### config.mk
export PLATFORM = asap7
export DESIGN_NAME = shift_seq_ctrl
export DESIGN_NICKNAME = d
export VERILOG_FILES = /design/src/rtl/shift_seq_ctrl.sv
export SDC_FILE = /design/constraint.sdc
export NUM_CORES = 1
export LEC_CHECK = 0
export ABC_AREA = 0
export BUFFER_PORTS_ARGS = -buffer_cell BUFx2_ASAP7_75t_R
export CORE_AREA = 1 1 7.1 7.8
export CORNER = BC
export DETAILED_ROUTE_END_ITERATION = 16
export DIE_AREA = 0 0 8.1 8.8
export PLACE_DENSITY = 0.89
export SLEW_MARGIN = 20
export SYNTH_ARGS = -nofsm -noshare
export SYNTH_HDL_FRONTEND = slang
export SYNTH_SLANG_ARGS = --single-unit
### constraint.sdc
# times in ps, capacitances in fF
create_clock -name Clk -period 450 [get_ports Clk]
set_input_delay 22.5 -clock Clk [delete_from_list [all_inputs] [get_ports Clk]]
set_output_delay 22.5 -clock Clk [all_outputs]
set_load 5 [all_outputs]
### src/rtl/shift_seq_ctrl.sv
// Sequencer driving an 8-bit parallel-load shifter through load, shift and done phases.
// Optional macro SHIFT_SEQ_ABORT_EN adds abort_i to cut an operation short.
module shift_seq_ctrl #(
    parameter int WIDTH = 8,
    parameter int AMT_W = 3
) (
    input  logic             Clk,
    input  logic             Rst_n,
    input  logic             start_i,
    input  logic [WIDTH-1:0] opnd_i,
    input  logic [AMT_W-1:0] amt_i,
    input  logic             dir_i,
    input  logic [1:0]       mode_i,
    input  logic [WIDTH-1:0] y_i,
`ifdef SHIFT_SEQ_ABORT_EN
    input  logic             abort_i,
`endif
    output logic [WIDTH-1:0] sh_data_o,
    output logic [1:0]       sh_S_o,
    output logic             sh_L_o,
    output logic             sh_R_o,
    output logic             busy_o,
    output logic             done_o,
    output logic [WIDTH-1:0] result_o
);

    typedef enum logic [1:0] {IDLE, LOAD, SHIFT, DONE} state_t;

    localparam logic [1:0] S_HOLD  = 2'b00;
    localparam logic [1:0] S_RIGHT = 2'b01;
    localparam logic [1:0] S_LEFT  = 2'b10;
    localparam logic [1:0] S_LOAD  = 2'b11;

    state_t           state;
    logic [AMT_W-1:0] amt_q;
    logic [AMT_W-1:0] count;
    logic             dir_q;
    logic [1:0]       mode_q;
    logic             abort;

`ifdef SHIFT_SEQ_ABORT_EN
    assign abort = abort_i;
`else
    assign abort = 1'b0;
`endif

    // Shifter controls are registered on each transition so they line up with the state they belong to.
    always_ff @(posedge Clk or negedge Rst_n) begin
        if (!Rst_n) begin
            state     <= IDLE;
            amt_q     <= '0;
            count     <= '0;
            dir_q     <= 1'b0;
            mode_q    <= 2'b00;
            sh_data_o <= '0;
            sh_S_o    <= S_HOLD;
            busy_o    <= 1'b0;
            done_o    <= 1'b0;
            result_o  <= '0;
        end else begin
            done_o <= 1'b0;
            case (state)
                IDLE: begin
                    if (start_i) begin
                        sh_data_o <= opnd_i;
                        amt_q     <= amt_i;
                        dir_q     <= dir_i;
                        mode_q    <= mode_i;
                        sh_S_o    <= S_LOAD;
                        busy_o    <= 1'b1;
                        state     <= LOAD;
                    end
                end
                LOAD: begin
                    count <= amt_q;
                    if (amt_q != '0 && !abort) begin
                        sh_S_o <= dir_q ? S_LEFT : S_RIGHT;
                        state  <= SHIFT;
                    end else begin
                        sh_S_o <= S_HOLD;
                        state  <= DONE;
                    end
                end
                SHIFT: begin
                    count <= count - 1'b1;
                    if (count == AMT_W'(1) || abort) begin
                        sh_S_o <= S_HOLD;
                        state  <= DONE;
                    end
                end
                DONE: begin
                    result_o <= y_i;
                    done_o   <= 1'b1;
                    busy_o   <= 1'b0;
                    state    <= IDLE;
                end
                default: begin
                    sh_S_o <= S_HOLD;
                    busy_o <= 1'b0;
                    state  <= IDLE;
                end
            endcase
        end
    end

    // Fill bits follow the live shifter output so rotate and sign-extension see the current value.
    always_comb begin
        sh_L_o = 1'b0;
        sh_R_o = 1'b0;
        case (mode_q)
            2'b01: begin
                if (!dir_q) sh_R_o = y_i[WIDTH-1];
            end
            2'b10: begin
                if (dir_q) sh_L_o = y_i[WIDTH-1];
                else       sh_R_o = y_i[0];
            end
            default: begin
                sh_L_o = 1'b0;
                sh_R_o = 1'b0;
            end
        endcase
    end

endmodule

==> metrics.json, run 1 <==
{
  "outcome": {"value": "finished with violations"},
  "failed_checks": {"value": "negative hold slack"},
  "leakage": {"value": 12.8, "unit": "nW"},
  "postSynthRegisterBits": {"value": 31},
  "slew_viol_final": {"value": 0},
  "cts-root-buf": {"value": "BUFx2_ASAP7_75t_R"},
  "detailedRoute.firstIterationViolations": {"value": 36},
  "gp_routability_congestion": {"value": 0.487},
  "core-area": {"value": 39.2, "unit": "sq um"},
  "io_buffer_count": {"value": 46},
  "setup_slack": {"value": 259, "unit": "ps"},
  "hold_violations": {"value": 7},
  "dr_total_vias": {"value": 1467},
  "die_x": {"value": 8.10, "unit": "microns"},
  "clock_sinks": {"value": 31},
  "whs": {"value": -3.17, "unit": "ps"},
  "synth.yosys.seq_area_share": {"value": 0.546},
  "numCtsBuffers": {"value": 5},
  "nets": {"value": 253},
  "sequential_area": {"value": 11.8, "unit": "sq um"},
  "grt_pass1_wl": {"value": 612, "unit": "microns"},
  "avgSynthCellArea": {"value": 0.151, "unit": "sq um"},
  "stdcell_area": {"value": 28.3, "unit": "sq um"},
  "ir_worst_vdd": {"value": 0.00376, "unit": "V"},
  "pwr_density_cell": {"value": 20900, "unit": "mW/mm^2"},
  "rsz_0062_raised_after_global_routing": {"value": "no"},
  "fin_setup_tns": {"value": 0, "unit": "ps"},
  "finalSetupViolations": {"value": 0},
  "layout_cell_share_with_drive_strength_beyond_1": {"value": 0.434},
  "cap_viol_max_count": {"value": 0},
  "dpl_worst_slack": {"value": 264, "unit": "ps"},
  "drc": {"value": 0},
  "filler_cell_count": {"value": 211},
  "viasPerCell": {"value": 5.32},
  "boundaryPins": {"value": 47},
  "worst_setup_path_start_kind": {"value": "flip-flop"},
  "detail_route.wirelength": {"value": 369, "unit": "microns"},
  "globalRoute.totalOverflow": {"value": 0},
  "synth_area": {"value": 21.5, "unit": "sq um"},
  "timing.critical_path.fanout_max": {"value": 16},
  "tritoncts": {"value": "built"},
  "number_of_nets_still_failing_antenna_checks_after_routing": {"value": 0},
  "clock_tree.buffer_depth": {"value": 2},
  "post_synth_num_cell_types": {"value": 27},
  "maxClockFrequency": {"value": 5230, "unit": "MHz"},
  "htreeDepth": {"value": 2},
  "max_slew.worst_pin.slew": {"value": 105, "unit": "ps"},
  "syn_inst": {"value": 142},
  "cts-resized-gates": {"value": 0},
  "grt_pass1_vias": {"value": 1410},
  "slew_headroom": {"value": 0.671},
  "area_delta_synth_final": {"value": 31.8, "unit": "%"},
  "fp.dieArea": {"value": 71.3, "unit": "sq um"},
  "total_grt_usage": {"value": 0.0686},
  "post_dp_cell_area": {"value": 27.0, "unit": "sq um"},
  "critPathArrivalTime": {"value": 215, "unit": "ps"},
  "worstSkewPairLatency": {"value": 36, "unit": "ps"},
  "std_cell_rows": {"value": 24},
  "multi_input_area": {"value": 7.79, "unit": "sq um"},
  "die_y": {"value": 8.80, "unit": "microns"},
  "first_pass_iters": {"value": 2},
  "clock_skew": {"value": 3.03, "unit": "ps"},
  "timing.setup.critical_path_class": {"value": "reg2reg"},
  "post-route-period-util": {"value": 0.425},
  "end_kind": {"value": "flip-flop"},
  "timing.hold.worst.class": {"value": "in2async"},
  "hpwlAfterDp": {"value": 275, "unit": "microns"},
  "final.min_clock_period": {"value": 191, "unit": "ps"},
  "routedWlPerCell": {"value": 1.34, "unit": "microns"},
  "antennaDiodeCount": {"value": 0},
  "synth_warnings": {"value": 1},
  "grt_max_degree": {"value": 32},
  "floorplan.initialDensity": {"value": 0.549},
  "clkTransAtPathRegs": {"value": 20, "unit": "ps"},
  "critPathRequiredTime": {"value": 473, "unit": "ps"}
}
## layout by cell type, fill, tap and decap left out, drive strengths merged, types with 2 or more instances in the layout
cell and instances:
AND3 5, OR3 2, NOR2 10, OA211 2, XNOR2 3, BUF 61
AOI22 2, NAND2 3, AND2 14, AO21 25, INV 29, DFFASRHQN 31
TIEHI 31, OA21 4
## cell usage after synthesis, drive strengths merged
cell / n / area [sq um]
AND2: 14 / 1.22
AND3: 5 / 0.554
AND4: 1 / 0.102
AND5: 1 / 0.292
AO21: 25 / 2.30
AOI22: 2 / 0.292
BUF: 5 / 0.583
DFFASRHQN: 31 / 11.8
INV: 29 / 1.34
NAND2: 3 / 0.262
NOR2: 10 / 0.933
OA21: 4 / 0.408
OA211: 2 / 0.233
OA22: 1 / 0.146
OAI21: 1 / 0.117
OR3: 2 / 0.175
OR4: 1 / 0.102
TIEHI: 1 / 0.0437
XNOR2: 3 / 0.481
XOR2: 1 / 0.160
## worst paths after layout
check                                      start                  endpoint  slack, ps  cells past startpoint
hold reg to reg            sh_S_o[0]$_DFFE_PN0P_     sh_S_o[0]$_DFFE_PN0P_         39                      1
min in group Clk                       opnd_i[1]  sh_data_o[1]$_DFFE_PN0P_          8                      3
setup reg to reg            state[0]$_DFFE_PN0P_  sh_data_o[3]$_DFFE_PN0P_        259                      3
hold / removal                             Rst_n  sh_data_o[0]$_DFFE_PN0P_         -3                      1
setup / recovery            state[0]$_DFFE_PN0P_  sh_data_o[3]$_DFFE_PN0P_        259                      3
max in group asynchronous                  Rst_n      amt_q[2]$_DFFE_PN0P_        430                      1
## flip-flops by register name (all words and copies together), names as in the netlist
register / flops
mode_q: 2
done_o: 1
count: 3
sh_S_o: 2
state: 2
dir_q: 1
amt_q: 3
busy_o: 1
sh_data_o: 8
result_o: 8
## kinds of logic after synthesis
group / share of synthesized area
simple gates: 0.169
xor+xnor: 0.0298
buf+inv: 0.0895
flops: 0.546
compound gates: 0.163
other cells: 0.00203
## metal layers
layer | wire length [microns] | GRT usage | vias to the layer above
M1 | - | - | 584
M2 | 125 | 0.140 | 745
M3 | 170 | 0.126 | 113
M4 | 54 | 0.0440 | 23
M5 | 19 | 0.0317 | 2
M6 | 0 | 0 | 0
M7 | 0 | 0 | -
## power by group
| group | switching (mW) | leakage, nW | internal, mW |
|---|---|---|---|
| Sequential | 0.0479 | 3.57 | 0.176 |
| Clock | 0.0339 | 0.598 | 0.0398 |
| Combinational | 0.151 | 8.60 | 0.142 |
| Total | 0.233 | 12.8 | 0.358 |
## cell type report
type | count | area share
timing repair buffer | 54 | 0.139
tie | 31 | 0.0478
clock buffer | 7 | 0.0273
tap | 48 | 0.0494
multi-input combinational | 76 | 0.275
inverter | 29 | 0.0473
sequential | 31 | 0.415
## critical path, cell delays in order, from the launching register on
cell                     delay [ps]
DFFASRHQNx1_ASAP7_75t_R          85
AND3x4_ASAP7_75t_R               50
INVx3_ASAP7_75t_R                19
AO21x2_ASAP7_75t_R               20
## timing repair
action	in CTS	in global routing
setup buffers	0	0
endpoints found under the setup margin	0	0
endpoints found under the hold margin	8	0
hold buffers	8	0
## through the flow
step,power (mW),cells,util
2_1_floorplan,0.471,172,-
3_3_place_gp,0.517,261,0.689
3_5_place_dp,0.521,261,0.689
4_1_cts,0.594,276,0.723
5_1_grt,0.610,276,0.723
6_report,0.591,276,0.723
Note: power is estimated with default switching activity, not from simulation.
==> inputs of run 2 (changes only) <==
--- a/config.mk
+++ b/config.mk
@@ -7,11 +7,11 @@
 export LEC_CHECK = 0
 export ABC_AREA = 0
 export BUFFER_PORTS_ARGS = -buffer_cell BUFx2_ASAP7_75t_R
-export CORE_AREA = 1 1 7.1 7.8
+export CORE_AREA = 1 1 7.3 8.1
 export CORNER = BC
 export DETAILED_ROUTE_END_ITERATION = 16
-export DIE_AREA = 0 0 8.1 8.8
-export PLACE_DENSITY = 0.89
+export DIE_AREA = 0 0 8.3 9.1
+export PLACE_DENSITY = 0.84
 export SLEW_MARGIN = 20
 export SYNTH_ARGS = -nofsm -noshare
 export SYNTH_HDL_FRONTEND = slang
==> constraint.sdc (replaced) <==
# times in ps, capacitances in fF
create_clock -name Clk -period 180 [get_ports Clk]
set_input_delay 9 -clock Clk [delete_from_list [all_inputs] [get_ports Clk]]
set_output_delay 9 -clock Clk [all_outputs]
set_load 5 [all_outputs]
==> run 2 against run 1 <==
Die area increased by 6.0%. Largest cell class unchanged. The flow now finishes without violations. Largest power group unchanged. Register-to-register slack lost 240 ps. First-iteration DRC count decreased by 53%. Flip-flop and latch count did not move. Sequential share of layout area shrank 3.0 points.
==> metrics.json, run 2 (synthesized netlist as in run 1, its figures left out) <==
{
  "outcome": {"value": "finished clean"},
  "fin_setup_tns": {"value": 0, "unit": "ps", "change": "unchanged"},
  "fp.dieArea": {"value": 75.5, "unit": "sq um", "change": "+6.0%"},
  "slowest_delay": {"value": 65, "unit": "ps", "change": "-20 ps"},
  "area_delta_synth_final": {"value": 42.2, "unit": "%"},
  "final_cell_mix": {"value": "BUFx2_ASAP7_75t_R (87), DFFASRHQNx1_ASAP7_75t_R (31), TIEHIx1_ASAP7_75t_R (31)"},
  "worst-path-buf-inv": {"value": 1, "change": "unchanged"},
  "tritoncts": {"value": "built"},
  "die_x": {"value": 8.30, "unit": "microns", "change": "+2.5%"},
  "std_cell_rows": {"value": 26, "change": "+8.3%"},
  "cap_viol_max_count": {"value": 0, "change": "unchanged"},
  "slew_headroom": {"value": 0.800, "change": "+0.129"},
  "grt_pass1_vias": {"value": 1649, "change": "+17%"},
  "worst_setup_path_start_kind": {"value": "flip-flop"},
  "globalRoute.totalOverflow": {"value": 0, "change": "unchanged"},
  "timing.critical_path.fanout_max": {"value": 17, "change": "+1"},
  "final.min_clock_period": {"value": 160, "unit": "ps", "change": "-30.8 ps"},
  "total_grt_usage": {"value": 0.0766, "change": "+0.00803"},
  "ir_worst_vdd": {"value": 0.00811, "unit": "V", "change": "+120%"},
  "slew_viol_final": {"value": 0, "change": "unchanged"},
  "grt_max_degree": {"value": 21, "change": "-34%"},
  "timing.hold.worst.class": {"value": "in2reg"},
  "routedWlPerCell": {"value": 1.36, "unit": "microns", "change": "+2.1%"},
  "worstSkewPairLatency": {"value": 36, "unit": "ps", "change": "about the same"},
  "first_pass_iters": {"value": 3, "change": "+1"},
  "finish.utilization": {"value": 0.696, "change": "-0.0276"},
  "critPathArrivalTime": {"value": 183, "unit": "ps", "change": "-31 ps"},
  "hpwlAfterDp": {"value": 295, "unit": "microns", "change": "+7.6%"},
  "multi_input_area": {"value": 7.79, "unit": "sq um", "change": "unchanged"},
  "gp_routability_congestion": {"value": 0.499, "change": "+2.5%"},
  "max_slew.worst_pin.slew": {"value": 63.8, "unit": "ps", "change": "-41.4 ps"},
  "antennaDiodeCount": {"value": 0, "change": "unchanged"},
  "critPathRequiredTime": {"value": 203, "unit": "ps", "change": "-271 ps"},
  "timing.setup.critical_path_class": {"value": "reg2reg"},
  "rsz_0062_raised_after_global_routing": {"value": "no"},
  "core-area": {"value": 44.0, "unit": "sq um", "change": "+12%"},
  "clock_tree.buffer_depth": {"value": 2, "change": "unchanged"},
  "critPathSlowestCell": {"value": "DFFASRHQNx1_ASAP7_75t_R"},
  "hold_violations": {"value": 0, "change": "-7"},
  "layout_cell_share_with_drive_strength_beyond_1": {"value": 0.500, "change": "+0.0658"},
  "path_delay_family": {"value": "flip-flops"},
  "instances_no_fill": {"value": 310, "change": "+12%"},
  "dr_total_vias": {"value": 1600, "change": "+9.1%"},
  "grt_pass1_wl": {"value": 709, "unit": "microns", "change": "+16%"},
  "leakage": {"value": 14.1, "unit": "nW", "change": "+10%"},
  "floorplan.initialDensity": {"value": 0.489, "change": "-0.0597"},
  "io_buffer_count": {"value": 46, "change": "unchanged"},
  "finalSetupViolations": {"value": 0, "change": "unchanged"},
  "post-route-period-util": {"value": 0.891, "change": "+0.466"},
  "nets": {"value": 282, "change": "+11%"},
  "boundaryPins": {"value": 47, "change": "unchanged"},
  "placed_cells": {"value": 268, "change": "+2.7%"},
  "clock_skew": {"value": 2.81, "unit": "ps", "change": "-0.219 ps"},
  "numCtsBuffers": {"value": 5, "change": "unchanged"},
  "htreeDepth": {"value": 2, "change": "unchanged"},
  "number_of_nets_still_failing_antenna_checks_after_routing": {"value": 0, "change": "unchanged"},
  "detailedRoute.firstIterationViolations": {"value": 17, "change": "-53%"},
  "list_of_cells_traversed_by_the_critical_path": {"value": "BUFx3, NOR2x2, OA21x2"},
  "die_y": {"value": 9.10, "unit": "microns", "change": "+3.4%"},
  "clkTransAtPathRegs": {"value": 22, "unit": "ps", "change": "about the same"},
  "filler_cell_count": {"value": 242, "change": "+15%"},
  "drc": {"value": 0, "change": "unchanged"},
  "cts-resized-gates": {"value": 0, "change": "unchanged"},
  "biggestRegsByFlops": {"value": "result_o x8, sh_data_o x8"},
  "postCtsSetupRepairBufs": {"value": 0, "change": "unchanged"},
  "final_common_cell": {"value": "BUFx2_ASAP7_75t_R"},
  "pwr_density_cell": {"value": 49000, "unit": "mW/mm^2", "change": "+130%"},
  "sequential_area": {"value": 11.8, "unit": "sq um", "change": "unchanged"},
  "cts-root-buf": {"value": "BUFx2_ASAP7_75t_R"},
  "end_kind": {"value": "flip-flop"},
  "maxClockFrequency": {"value": 6230, "unit": "MHz", "change": "+19%"},
  "detail_route.wirelength": {"value": 423, "unit": "microns", "change": "+15%"},
  "viasPerCell": {"value": 5.16, "change": "-2.9%"},
  "clock_sinks": {"value": 31, "change": "unchanged"}
}
run 2: cell types whose count changed in the layout (fill, tap and decap cells not counted):
| cell | before | now |
|---|---|---|
| BUFx2_ASAP7_75t_R | 59 | 87 |
| BUFx8_ASAP7_75t_R | 1 | 0 |
| BUFx3_ASAP7_75t_R | 0 | 3 |
run 2: worst min-delay path, stage by stage:
cell and delay, ps:
BUFx2_ASAP7_75t_R 12, OA21x2_ASAP7_75t_R 17, OA22x2_ASAP7_75t_R 16
run 2: power breakdown:
part | total (mW) | internal, mW | switching, mW
combinational | 0.790 | 0.377 | 0.413
clock | 0.173 | 0.0886 | 0.0846
sequential | 0.536 | 0.440 | 0.0963
total | 1.50 | 0.905 | 0.594
run 2: final cells by class:
class | instances | area share
clock buffers | 8 | 0.0243
inverters | 29 | 0.0439
multi-input cells | 76 | 0.255
flip-flops and latches | 31 | 0.384
well taps | 52 | 0.0496
tie cells | 31 | 0.0443
repair buffers | 83 | 0.199
run 2: final timing paths:
| path | startpoint | end | slack [ps] | depth (start not counted) |
|---|---|---|---|---|
| min in group asynchronous | Rst_n | sh_data_o[6]$_DFFE_PN0P_ | 6 | 4 |
| worst max register to register | state[1]$_DFFE_PN0P_ | result_o[5]$_DFFE_PN0P_ | 20 | 3 |
| worst min register to register | sh_S_o[0]$_DFFE_PN0P_ | sh_S_o[0]$_DFFE_PN0P_ | 39 | 1 |
| worst min-delay path | start_i | state[0]$_DFFE_PN0P_ | 4 | 3 |
| max in group asynchronous | Rst_n | sh_S_o[1]$_DFFE_PN0P_ | 118 | 5 |
| worst max-delay path | state[1]$_DFFE_PN0P_ | result_o[5]$_DFFE_PN0P_ | 20 | 3 |
run 2: layer usage:
metal	wire length, microns	up-vias	part of all wire	GRT usage
M1	-	643	-	-
M5	22	0	0.052	0.0280
M7	0	-	0	0
M3	212	92	0.50	0.163
M4	45	22	0.11	0.0455
M2	143	843	0.34	0.138
M6	0	0	0	0
run 2: what timing repair did:
action                                  4_1_cts  5_1_grt
endpoints found under the setup margin        0        0
endpoints found under the hold margin        52        1
hold buffers                                 33        1
run 2: through the flow:
step	instance area (sq um)	total power, mW	hold WS, ps	setup WS, ps
floorplan	22.8	1.18	-7.90	27.3
global placement	27.4	1.31	23.8	28.2
detailed placement	27.4	1.32	23.8	26.7
CTS	30.5	1.50	0.899	18.8
global route	30.6	1.55	2.18	14.0
finish	30.6	1.50	3.83	19.6
